===== src/rtl/comparator_seq.sv =====
// comparator_seq: multi-cycle MSB-first magnitude comparator with cascade input and valid/ready handshakes.
module comparator_seq #(
    parameter int WIDTH = 16,
    parameter int DIGIT = 4
) (
    input  logic             clk,
    input  logic             rst_n,
    input  logic             in_valid,
    output logic             in_ready,
    input  logic [WIDTH-1:0] a,
    input  logic [WIDTH-1:0] b,
    input  logic             sgn,
    input  logic             in_l,
    input  logic             in_g,
    input  logic             in_m,
    output logic             out_valid,
    input  logic             out_ready,
    output logic             l,
    output logic             g,
    output logic             m
);
    localparam int NDIG = WIDTH / DIGIT;
    localparam int IW = NDIG > 1 ? $clog2(NDIG) : 1;
    typedef enum logic [1:0] {IDLE, CMP, DONE} state_t;
    state_t state, nxt;
    logic [IW-1:0] idx;
    logic [WIDTH-1:0] a_q, b_q, sbit;
    logic [DIGIT-1:0] da, db;
    logic c_l, c_g, rdy, load, nl, ng, nm;
    logic cas_unused;
    // in_m adds nothing under the l > g > m priority: l=0 and g=0 already means m
    assign cas_unused = in_m;
    // flipping the operand MSB at capture turns a signed compare into an unsigned one
    assign sbit = WIDTH'(sgn) << (WIDTH - 1);
    assign da = a_q[WIDTH-1 -: DIGIT];
    assign db = b_q[WIDTH-1 -: DIGIT];
    assign in_ready = rdy && state == IDLE;
    assign out_valid = state == DONE;
    always_comb begin
        nxt = state;
        load = 1'b0;
        nl = 1'b0;
        ng = 1'b0;
        nm = 1'b0;
        case (state)
            IDLE: nxt = (in_valid && rdy) ? CMP : IDLE;
            CMP: begin
                nl = c_l || (c_g && da > db);
                nm = !c_l && (!c_g || da < db);
                ng = !c_l && c_g && da == db && idx == '0;
                load = nl || nm || ng;
                nxt = load ? DONE : CMP;
            end
            DONE: nxt = out_ready ? IDLE : DONE;
            default: nxt = IDLE;
        endcase
    end
    always_ff @(posedge clk) begin
        if (!rst_n) begin
            state <= IDLE;
            idx <= '0;
            rdy <= 1'b0;
            l <= 1'b0;
            g <= 1'b0;
            m <= 1'b0;
        end else begin
            state <= nxt;
            rdy <= 1'b1;
            if (in_ready && in_valid) begin
                a_q <= a ^ sbit;
                b_q <= b ^ sbit;
                c_l <= in_l;
                c_g <= in_g;
                idx <= IW'(NDIG - 1);
            end else if (state == CMP && !load) begin
                a_q <= a_q << DIGIT;
                b_q <= b_q << DIGIT;
                idx <= idx - 1'b1;
            end
            if (load) {l, g, m} <= {nl, ng, nm};
        end
    end
endmodule

===== config.mk =====
export PLATFORM = asap7
export DESIGN_NAME = comparator_seq
export DESIGN_NICKNAME = d
export VERILOG_FILES = /design/src/rtl/comparator_seq.sv
export SDC_FILE = /design/constraint.sdc
export NUM_CORES = 1
export LEC_CHECK = 0
export BUFFER_PORTS_ARGS = -buffer_cell BUFx2_ASAP7_75t_R
export CAP_MARGIN = 0
export CORE_MARGIN = 2.5
export CORE_UTILIZATION = 50
export CORNER = BC
export CTS_CLUSTER_SIZE = 14
export DETAILED_ROUTE_END_ITERATION = 16
export PLACE_DENSITY = 0.71
export SLEW_MARGIN = 5
export SYNTH_ARGS = -nofsm -noshare
export SYNTH_HDL_FRONTEND = slang
export SYNTH_SLANG_ARGS = --single-unit

===== constraint.sdc =====
# times in ps, capacitances in fF
create_clock -name clk -period 293 [get_ports clk]
set_clock_uncertainty 5 [all_clocks]
set_input_delay 29.3 -clock clk [delete_from_list [all_inputs] [get_ports clk]]
set_output_delay 29.3 -clock clk [all_outputs]
set_load 2 [all_outputs]

## Word level (Yosys, flattened, before mapping)

Index checks and enable logic that the tools add are counted.

- Add/subtract/negate cells: 1
- Order comparisons: 2
- Equal/unequal tests: 3
- Muxes and demuxes: 15
- Bitwise logic cells: 2
- Reductions and logical operators: 21

Operator list:

| operator | count |
|---|---|
| two-way mux 16 bit | 4 |
| bitwise XOR 16 bit | 2 |
| logical AND 1 bit | 9 |
| two-way mux 2 bit | 4 |
| two-way mux 1 bit | 6 |
| case mux 2 bit (3 select lines) | 1 |
| equality test 4 bit | 1 |
| > comparator 4 bit | 1 |
| zero test 2 bit | 2 |
| logical OR 1 bit | 4 |
| less-than comparator 4 bit | 1 |
| AND reduction 2 bit | 2 |
| zero test 1 bit | 3 |
| equality test 2 x 1 -> 1 bit, second input constant | 1 |
| equality test 2 bit, second input constant | 1 |
| nonzero test 2 bit | 1 |
| subtractor 2 x 1 -> 2 bit, second input constant | 1 |

- Register bits after elaboration: 42
- Logic and storage cells: 54

## Logic depth before layout (Yosys ltp)

Gate-level depths: netlist of the first run.

- Word-level depth: 10
- Depth in mapped cells: 7
- Gate-level depth less buffers: 5

## Worst setup path after synthesis of the first run

No wires, ideal clock.

- Path type: reg2reg
- From: register b_q[15]
- To: register a_q[0]
- Library setup time: 15.4 ps
- Data arrival time: 167.8 ps
- Path slack: 104.9 ps
- Cell stages (with the launch flop): 7
- Path buffers: 1
- Clock period less this slack: 188.1 ps
- Path through: DFFHQNx1 > XNOR2x1 > AND3x4 > AND3x4 > OAI21x1 > BUFx6f > AO32x1

- Word-level cells in the longest chain between the ends: 10

RTL lines:

| item | line | text |
|---|---|---|
| start: declaration | 27 | `logic [WIDTH-1:0] a_q, b_q, sbit;` |
| start signal: assignment | 71 | `b_q <= b ^ sbit;` |
| start signal: assignment | 77 | `b_q <= b_q << DIGIT;` |
| > comparator 4 bit or less-than comparator 4 bit (tied branches) | 48, 49 |  |
| logical AND 1 bit or logical OR 1 bit (tied branches) | 48, 49 |  |
| logical OR 1 bit or logical AND 1 bit (tied branches) | 48, 49 |  |
| logical OR 1 bit | 51 | `load = nl \|\| nm \|\| ng;` |
| logical OR 1 bit (*) | 51 |  |
| two-way mux 1 bit (*) | 45 | `case (state)` |
| zero test 1 bit (*) | 75 | `end else if (state == CMP && !load) begin` |
| logical AND 1 bit (*) | 75 |  |
| nonzero test 2 bit (no source line) (*) | -- |  |
| AND reduction 2 bit (no source line) (*) | -- |  |
| end signal: assignment | 70 | `a_q <= a ^ sbit;` |
| end signal: assignment | 76 | `a_q <= a_q << DIGIT;` |
| end: declaration | 27 |  |

Mark *: on every way between the ends. The rest lies on a longest branch, timed or not.
A chain may end at the register's enable or synchronous reset.

## Final worst setup path of the first run

- From: register c_g
- To: register a_q[0]

- Word-level cells in the longest chain between the ends: 10

RTL lines:

| item | line | text |
|---|---|---|
| start: declaration | 29 | `logic c_l, c_g, rdy, load, nl, ng, nm;` |
| start signal: assignment | 73 | `c_g <= in_g;` |
| zero test 1 bit | 49 | `nm = !c_l && (!c_g \|\| da < db);` |
| logical OR 1 bit | 49 |  |
| logical AND 1 bit | 49 |  |
| logical OR 1 bit | 51 |  |
| logical OR 1 bit (*) | 51 |  |
| two-way mux 1 bit (*) | 45 |  |
| zero test 1 bit (*) | 75 |  |
| logical AND 1 bit (*) | 75 |  |
| nonzero test 2 bit (no source line) (*) | -- |  |
| AND reduction 2 bit (no source line) (*) | -- |  |

Marks and branches as above.

==> summary.md, run 1 <==
| Metric | Value |
|---|---|
| Status | `complete, no violations` |
| Fmax | `4.470 GHz` |
| Yosys reg bits | `42` |
| CTS root buf | `BUFx2` |
| H-tree depth | `2` |
| Most common cell after layout, fill and taps aside | `BUFx2` |
| Io pins | `45` |
| RSZ-0062 raised after global routing | `no` |
| Total power density per cell area | `16510 nW/um2` |
| Leakage power | `17.28 nW` |
| FP Rows | `26` |
| Post-synthesis sequential area ratio | `43.86%` |
| PortBufs | `43` |
| Critical register-to-register path endpoint | `a_q[0]` |
| Placed Cells incl. Taps | `284` |
| Post_cts resized | `0` |
| Pin count of the biggest net entering global routing | `44` |
| Setup CP Type | `reg -> reg` |
| Post-layout util | `62.69%` |
| Drt total wl | `594 um` |
| Die Wd | `12.47 um` |
| Setup_tns | `0 ps` |
| Final period util | `76.36%` |
| Detail Placement HPWL | `416.5 um` |
| Placer Congestion | `0.5295` |
| Ant. Diodes | `0` |
| DIE AREA | `155.6 um2` |
| Clock Path Buffers | `2` |
| Synth-to-layout area growth | `16.60%` |
| Fraction of layout cells with a size suffix above 1 | `34.40%` |
| Max-Cap Viols | `0` |
| Commonest non-fill, non-tap cells in the layout | `61 x BUFx2, 43 x INVx1, 42 x DFFHQNx1` |
| Hold Vio Cnt, Final | `0` |
| Final Hold Slack | `7.912 ps` |
| CTS buffer count | `5` |
| Routed length per instance | `1.967 um` |
| Overall Power | `0.5376 mW` |
| ANT nets after route | `0` |
| Final Max Slew Viols | `0` |
| Min-Delay Startpoint | `in_g` |
| Worst setup EP type | `flop` |
| Chip height | `12.47 um` |
| VDD IR max | `2.904 mV` |
| Post-Layout Cell Count | `302` |
| Setup crit start kind | `flop` |
| Cells on worst reg2reg path | `6` |
| CP startpoint | `c_g` |
| Crit Reg-Reg Startpoint | `c_g` |
| Number of global-route vias before repair | `1930` |
| GRT overflow | `0` |
| Max FO, Critical Path | `33` |
| Final min period | `223.7 ps` |
| Detailed Routing Iterations Pass 1 | `3` |
| Area of the mapped netlist | `27.92 um2` |
| Syn Area/Cell | `0.1375 um2` |
| DR vias/cell | `6.904` |
| First-pass GRT wire length | `923 um` |
| Crit-path cells | `AOI21x1, AND3x4, AND3x4, OAI21x1, BUFx3, AO32x1` |
| Initial DRC count | `48` |
| WP data required | `319 ps` |
| Worst Setup EP | `a_q[0]` |
| Clock Latency Late Sink | `39 ps` |
| Ys Warns | `1` |
| Worst Path Arrival | `250 ps` |
| Crit path top cell by count | `AND3x4` |
| Critical Path Max Stage Delay | `58 ps` |
| TritonCTS clock tree | `done` |
| Synth cell types | `31` |
| Total GRT Usage | `4.664%` |
| Post-synthesis cell count | `203` |
| Reg clk slew, reported paths | `26 ps` |
| Core area | `51.93 um2` |
| Reg2reg setup slack | `69 ps` |
| Vias | `2085` |
| Slew at the pin closest to its max-slew limit | `113.9 ps` |
| Syn_nets | `243` |
| # Post-CTS Setup Buffers | `0` |
| Hold crit path type | `in -> reg` |
| # DRC | `0` |
| CTS Sinks | `42` |
| Starting Density | `53.76%` |
| Max-Slew Margin vs Limit | `64.40%` |
| Critical-path top delay cell | `DFFHQNx1` |
| Final net count | `290` |
| Endpoints failing setup | `0` |
==> final cells by class <==
| type | count | area [um2] |
|---|---|---|
| fill | 297 | 19.38 |
| multi-input combinational | 103 | 12.38 |
| sequential | 42 | 12.25 |
| timing repair buffer | 55 | 4.024 |
| inverter | 43 | 1.881 |
| tap | 52 | 1.516 |
| clock buffer | 7 | 0.5103 |
==> cell families (layout without fill, tap and decap cells) <==
family / Yosys count / count (layout) / share of synthesized area [%]
AO/OA/AOI/OAI: 71 / 71 / 30.91
buffers and inverters: 58 / 105 / 11.80
flip-flops: 42 / 42 / 43.86
AND/OR/NAND/NOR: 25 / 25 / 9.243
XOR/XNOR: 7 / 7 / 4.178
==> power by group <==
part / internal [mW] / switching, mW
logic: 0.0756 / 0.0636
registers: 0.276 / 0.0230
clock network: 0.0319 / 0.0673
==> critical path, delay by kind of cell (launching register included) <==
family	cells	cell delay [ps]
compound gates	3	55
buf+inv	1	32
flops	1	58
simple gates	2	52
==> worst min-delay path by stage <==
| stage | cells past startpoint | endpoint | slack, ps |
|---|---|---|---|
| CTS | 3 | c_g | 7 |
| detailed placement | 2 | b_q[0] | 38 |
| global placement | 2 | b_q[2] | 37 |
| floorplan | 0 | rdy | 15 |
| global route | 3 | c_g | 6 |
| finish | 3 | c_g | 8 |
==> state kept, by name, summed over array words and instances (netlist names) <==
signal,count
state,2
rdy,1
g,1
a_q,16
l,1
idx,2
b_q,16
c_l,1
m,1
c_g,1
==> what timing repair did <==
action | in CTS | in global routing
endpoints found under the setup margin | 0 | 0
endpoints found under the hold margin | 11 | 0
hold buffers | 11 | 0
==> per-layer routing <==
layer	share of wire (%)	up-vias	routed length (um)	global-route usage, %
M7	0	-	0	0
M6	0	0	0	0
M5	7.1	0	42	2.207
M4	13	29	79	3.153
M3	44	129	261	8.393
M2	36	1104	211	9.253
M1	-	823	-	-
==> through the flow <==
step	worst slack, ps	cell area, um2
after global routing	62.47	32.56
after CTS	73.20	32.56
final	69.28	32.56
after floorplan	104.9	27.92
after global placement	74.06	31.24
after detailed placement	73.48	31.24
==> Yosys cell counts (all sizes together) <==
library cell | number | share of area, %
NOR3 | 1 | 0.57
AND4 | 1 | 0.37
AO32 | 33 | 14
NOR2 | 2 | 0.63
OA33 | 1 | 0.52
AOI21 | 2 | 0.84
AND5 | 1 | 0.42
AO22 | 24 | 12
AOI22 | 1 | 0.52
DFFHQN | 42 | 44
OA21 | 1 | 0.37
OR2 | 1 | 0.31
OAI21 | 2 | 0.84
AO21 | 5 | 1.6
AND3 | 5 | 2.4
OR5 | 1 | 0.42
XNOR2 | 3 | 1.8
OR3 | 2 | 0.63
AND2 | 6 | 1.9
OA211 | 2 | 0.84
INV | 43 | 6.7
OR4 | 1 | 0.37
BUF | 15 | 5.1
XOR2 | 4 | 2.3
NAND2 | 4 | 1.3
Note: power is estimated with default switching activity, not from simulation.
==> run 2: changes to the inputs <==
- PLACE_DENSITY: 0.71 -> 0.74
- clock period: 293 -> 190 ps (I/O delays scaled with it)
==> summary.md, run 2 (synthesized netlist as in run 1, its figures left out) <==
| Metric | Value |
|---|---|
| Status | `complete, but fails checks` |
| Failing checks | `negative setup slack` |
| Endpoints failing setup | `1` |
| VDD IR max | `5.355 mV` |
| H-tree depth | `2` |
| CTS root buf | `BUFx2` |
| WL M2 | `231 um` |
| Vias | `2296` |
| Overall Power | `0.9607 mW` |
| Post-layout util | `72.66%` |
| Core area | `51.93 um2` |
| Cells on worst reg2reg path | `6` |
| Max-Cap Viols | `0` |
| RSZ-0062 raised after global routing | `yes` |
| CTS Sinks | `42` |
| GRT overflow | `0` |
| Synth-to-layout area growth | `35.14%` |
| DIE AREA | `155.6 um2` |
| Final period util | `100.4%` |
| Net Sw Power | `0.2635 mW` |
| Final min period | `190.8 ps` |
| Leakage power | `21.74 nW` |
| Int Pwr | `0.6972 mW` |
| Fraction of layout cells with a size suffix above 1 | `46.58%` |
| DR vias/cell | `6.396` |
| Ant. Diodes | `0` |
| Total power density per cell area | `25460 nW/um2` |
| Highest Signal Layer | `M5` |
| Worst setup EP type | `flop` |
| FP Rows | `26` |
| Biggest regs | `a_q (16), b_q (16)` |
| # DRC | `0` |
| TritonCTS clock tree | `done` |
| Setup crit start kind | `flop` |
| First-pass GRT wire length | `1029 um` |
| Placer Congestion | `0.5199` |
| Total GRT Usage | `5.152%` |
| Clock network fraction of total power | `24.0%` |
| Commonest non-fill, non-tap cells in the layout | `95 x BUFx2, 43 x INVx1, 42 x DFFHQNx1` |
| Setup CP Type | `reg -> reg` |
| WHS Path Cells | `3` |
| Setup slack after layout | `-0.7703 ps` |
| Detail Placement HPWL | `456.3 um` |
| Clock Latency Late Sink | `41 ps` |
| ANT nets after route | `0` |
| Initial DRC count | `69` |
| CTS buffer count | `5` |
| Final net count | `346` |
| Pin count of the biggest net entering global routing | `34` |
| Hold crit path type | `in -> reg` |
| Chip height | `12.47 um` |
| Reg power frac | `47.2%` |
| Final Max Slew Viols | `0` |
| Gate power share | `28.7%` |
| Switch share | `27.42%` |
| Drt total wl | `657 um` |
| PortBufs | `43` |
| Max FO, Critical Path | `18` |
| Max-Slew Margin vs Limit | `83.31%` |
| Reg clk slew, reported paths | `30 ps` |
| FILL cells | `260` |
| Number of global-route vias before repair | `2187` |
| Worst Path Arrival | `218 ps` |
| Hold Vio Cnt, Final | `0` |
| Detailed Routing Iterations Pass 1 | `3` |
| Most common cell after layout, fill and taps aside | `BUFx2` |
| Starting Density | `53.76%` |
| Io pins | `45` |
| Die Wd | `12.47 um` |
| WP data required | `217 ps` |
| Slew at the pin closest to its max-slew limit | `53.42 ps` |
| Clock Path Buffers | `2` |
| Routed length per instance | `1.830 um` |
| M4 wire length | `77 um` |
| Fmax | `5.242 GHz` |
| WL M3 | `309 um` |
run 2: changes by cell type in the layout (fill, tap and decap cells not counted), sizes merged:
cell	before	now
BUF	62	118
INV	43	44
run 2: layer usage:
| layer | up-vias | track usage, % |
|---|---|---|
| M1 | 937 | - |
| M7 | - | 0 |
| M2 | 1204 | 10.01 |
| M5 | 0 | 2.234 |
| M4 | 28 | 2.996 |
| M6 | 0 | 0 |
| M3 | 127 | 9.980 |
run 2: area by class of cell:
class | count | area (um2) | area share [%]
clock buffers | 7 | 0.8748 | 2.318
clock inverters | 1 | 0.07290 | 0.1932
flip-flops and latches | 42 | 12.25 | 32.46
repair buffers | 111 | 8.763 | 23.22
inverters | 43 | 1.881 | 4.985
well taps | 52 | 1.516 | 4.019
multi-input cells | 103 | 12.38 | 32.81
run 2: through the flow:
stage	cells	setup TNS, ps	setup WS (ps)	instance area, um2	hold WS, ps
floorplan	203	0	1.873	27.92	4.802
global placement	303	-1.672	-0.4354	33.14	29.76
finish	359	-0.7703	-0.7703	37.73	5.038
CTS	355	0	0.2891	37.37	0.1118
detailed placement	303	-10.18	-1.401	33.14	29.65
global route	359	-25.98	-3.199	37.73	3.774
run 2: worst paths after layout:
check / start / end / slack (ps)
setup / recovery: b_q[15] / a_q[13] / -0.8
hold / removal: rst_n / g / 5
setup reg to reg: b_q[15] / a_q[13] / -0.8
hold reg to reg: b_q[10] / b_q[10] / 39
run 2: timing repair:
item                                   CTS  global route
resized for setup                        2             3
setup endpoints to repair               10            32
cloned                                   0             1
endpoints found under the hold margin   34             2
pin swaps                                0             8
hold buffers                            43             2
setup buffers                            1             1
run 2: power groups by stage:
stage | Sequential [mW] | Clock (mW) | Combinational (mW)
global route | 0.457 | 0.242 | 0.288
CTS | 0.454 | 0.231 | 0.269
finish | 0.454 | 0.231 | 0.276
global placement | 0.466 | 0 | 0.243
detailed placement | 0.467 | 0 | 0.246
floorplan | 0.469 | 0 | 0.186
run 2: worst max-delay path: stages, from the launching register on:
cell and delay, ps:
DFFHQNx1 46, XNOR2x1 22, AND3x4 23, AND3x4 25
OAI21x1 15, BUFx6f 19, AO22x1 20
==> run 3: changes to the inputs <==
- ABC_AREA: unset -> 1
- GPL_TIMING_DRIVEN: unset -> 0
- PLACE_DENSITY: 0.74 -> 0.72
- REMOVE_ABC_BUFFERS: unset -> 1
==> summary.md, run 3 <==
| Metric | Value |
|---|---|
| Clock network fraction of total power | `16.5%` |
| Reg2reg setup slack | `-5 ps` |
| Routed length per instance | `1.583 um` |
| Failing checks | `negative setup slack` |
| Hold Vio Cnt, Final | `0` |
| Cells on worst reg2reg path | `8` |
| Biggest regs | `a_q (16), b_q (16)` |
| Switch share | `35.19%` |
| Gate power share | `41.7%` |
| Core area | `71.41 um2` |
| CTS root buf | `BUFx2` |
| Endpoints failing setup | `30` |
| Top cells by area, synth | `DFFHQNx1 33%, NAND2x1 11%, NAND3x1 11%` |
| Hold crit path type | `in -> reg` |
| VDD IR max | `6.844 mV` |
| Worst Setup EP | `b_q[8]` |
| Clock Latency Late Sink | `40 ps` |
| First-pass GRT wire length | `1105 um` |
| Post-synthesis simple-gate area fraction | `32.27%` |
| Drt total wl | `690 um` |
| Status | `complete, but fails checks` |
| CP startpoint | `b_q[15]` |
| Post-synthesis cell count | `291` |
| Chip height | `13.57 um` |
| Pin count of the biggest net entering global routing | `34` |
| Max FO, Critical Path | `7` |
| Fmax | `5.128 GHz` |
| Clock Path Buffers | `2` |
| FP Rows | `31` |
| Leakage power | `28.14 nW` |
| Slew at the pin closest to its max-slew limit | `113.2 ps` |
| Reg power frac | `41.8%` |
| Worst Path Arrival | `224 ps` |
| Int Pwr | `0.7918 mW` |
| Setup CP Type | `reg -> reg` |
| XOR/XNOR Fraction of Synth Area | `4.049%` |
| Placer Congestion | `0.5065` |
| TritonCTS clock tree | `done` |
| Setup slack after layout | `-5.004 ps` |
| # DRC | `0` |
| Area of the mapped netlist | `36.73 um2` |
| DR vias/cell | `5.917` |
| H-tree depth | `2` |
| ANT nets after route | `0` |
| Commonest cells post-synth | `48 x NAND2x1, 42 x DFFHQNx1, 37 x INVx1` |
| Number of global-route vias before repair | `2497` |
| Max-Slew Margin vs Limit | `64.63%` |
| Most common cell in the netlist | `NAND2x1` |
| Setup_tns | `-65.27 ps` |
| RSZ-0062 raised after global routing | `yes` |
| Synth cell types | `24` |
| GRT overflow | `0` |
| Max-Cap Viols | `0` |
| Synth-to-layout area growth | `25.72%` |
| Final net count | `413` |
| Post-synth ARST share | `0%` |
| Critical register-to-register path endpoint | `b_q[8]` |
| Commonest non-fill, non-tap cells in the layout | `69 x BUFx2, 49 x NAND2x1, 40 x DFFHQNx1` |
| Crit Reg-Reg Startpoint | `b_q[15]` |
| Post-layout util | `64.66%` |
| Net Sw Power | `0.4299 mW` |
| Most common cell after layout, fill and taps aside | `BUFx2` |
| Yosys reg bits | `42` |
| Final min period | `195.0 ps` |
| Adder-cell share of the synthesized area | `0.3573%` |
| Io pins | `45` |
| Worst slack, placed | `-208.8 ps` |
| DIE AREA | `184.1 um2` |
| Worst setup EP type | `flop` |
| PortBufs | `43` |
| WP data required | `219 ps` |
| CTS Sinks | `42` |
| Fraction of layout cells with a size suffix above 1 | `33.96%` |
| Initial DRC count | `39` |
| Setup crit start kind | `flop` |
| Post-synth top flop | `DFFHQNx1` |
| Post-synthesis sequential area ratio | `33.35%` |
| Final period util | `102.6%` |
| CTS buffer count | `5` |
| Largest family of logic cells by synthesized area | `simple AND/OR/NAND/NOR gates` |
| Ys Warns | `1` |
| Vias | `2580` |
| Detail Placement HPWL | `456.4 um` |
| Total GRT Usage | `4.616%` |
| Synth top area share | `33.35%` |
| Ant. Diodes | `0` |
| Detailed Routing Iterations Pass 1 | `3` |
| Compound-Gate Fraction of Synth Area | `21.36%` |
| Syn Area/Cell | `0.1262 um2` |
| Die Wd | `13.57 um` |
| Reg clk slew, reported paths | `29 ps` |
| Starting Density | `51.43%` |
| Yosys top cell by area | `DFFHQNx1` |
| Final Max Slew Viols | `0` |
| Total power density per cell area | `26460 nW/um2` |
## run 3: cell types whose count changed after synthesis, sizes merged, moves of 5 or more
cell,before,now
AND3,5,17
AO21,5,20
AO22,24,0
AO32,33,0
AOI21,2,9
INV,43,38
NAND2,4,49
NAND3,0,26
NOR2,2,12
OA21,1,8
OAI21,2,35
## run 3: layer usage
metal / share of wire [%] / vias up / global-route usage (%) / wire length [um]
M4: 11 / 35 / 2.896 / 78
M2: 33 / 1341 / 8.292 / 225
M1: - / 1103 / - / -
M3: 48 / 99 / 9.248 / 333
M5: 7.5 / 2 / 2.175 / 52
M7: 0 / - / 0 / 0
M6: 0 / 0 / 0 / 0
## run 3: worst max-delay path, cell delays in order, from the launching register on
cell	delay (ps)
DFFHQNx1	51
XNOR2x2	30
NAND3x1	13
NOR3x1	15
AOI21x1	18
BUFx10	23
BUFx4f	14
OAI21x1	7
NAND2x1	12
## run 3: worst min-delay path by stage
stage	from	endpoint	slack [ps]	depth (start not counted)
final	b[7]	b_q[7]	3	4
after CTS	b[7]	b_q[7]	3	4
after global placement	in_g	c_g	30	2
after detailed placement	in_g	c_g	30	2
after global routing	b[4]	b_q[4]	2	4
after floorplan	rst_n	rdy	5	0
## run 3: cell type report
type	instances	area, um2
fill	378	25.24
multi-input combinational	197	21.99
sequential	42	12.28
timing repair buffer	89	7.334
inverter	38	1.983
tap	62	1.808
clock buffer	8	0.7873
## run 3: cell families (layout without fill, tap and decap cells)
logic type      count (synthesis)  after routing
flops                          42             42
compound gates                 73             74
buf+inv                        56            135
simple gates                  110            113
fa+ha+maj                       1              1
xor+xnor                        9              9
## run 3: repair_timing
action | CTS | global route
setup buffers | 18 | 5
endpoints found under the hold margin | 11 | 0
hold buffers | 21 | 0
gates cloned | 3 | 2
gates resized for setup | 12 | 8
pin swaps | 5 | 2
endpoints found under the setup margin | 42 | 38
## run 3: metrics by stage
stage / power, mW / std cells / instance area (um2) / hold WS, ps
2_1_floorplan: 0.9121 / 273 / 35.25 / 4.802
3_3_place_gp: 0.9631 / 378 / 40.20 / 29.68
3_5_place_dp: 0.9704 / 379 / 40.40 / 29.63
4_1_cts: 1.207 / 429 / 45.21 / 2.750
5_1_grt: 1.262 / 436 / 46.17 / 2.250
6_report: 1.222 / 436 / 46.17 / 3.072
## run 3: power by group through the flow
stage                     Sequential, mW  Clock [mW]  Combinational, mW
final                              0.511       0.202              0.509
after global routing               0.515       0.214              0.533
after detailed placement           0.528           0              0.442
after floorplan                    0.524           0              0.388
after global placement             0.527           0              0.436
after CTS                          0.511       0.205              0.491
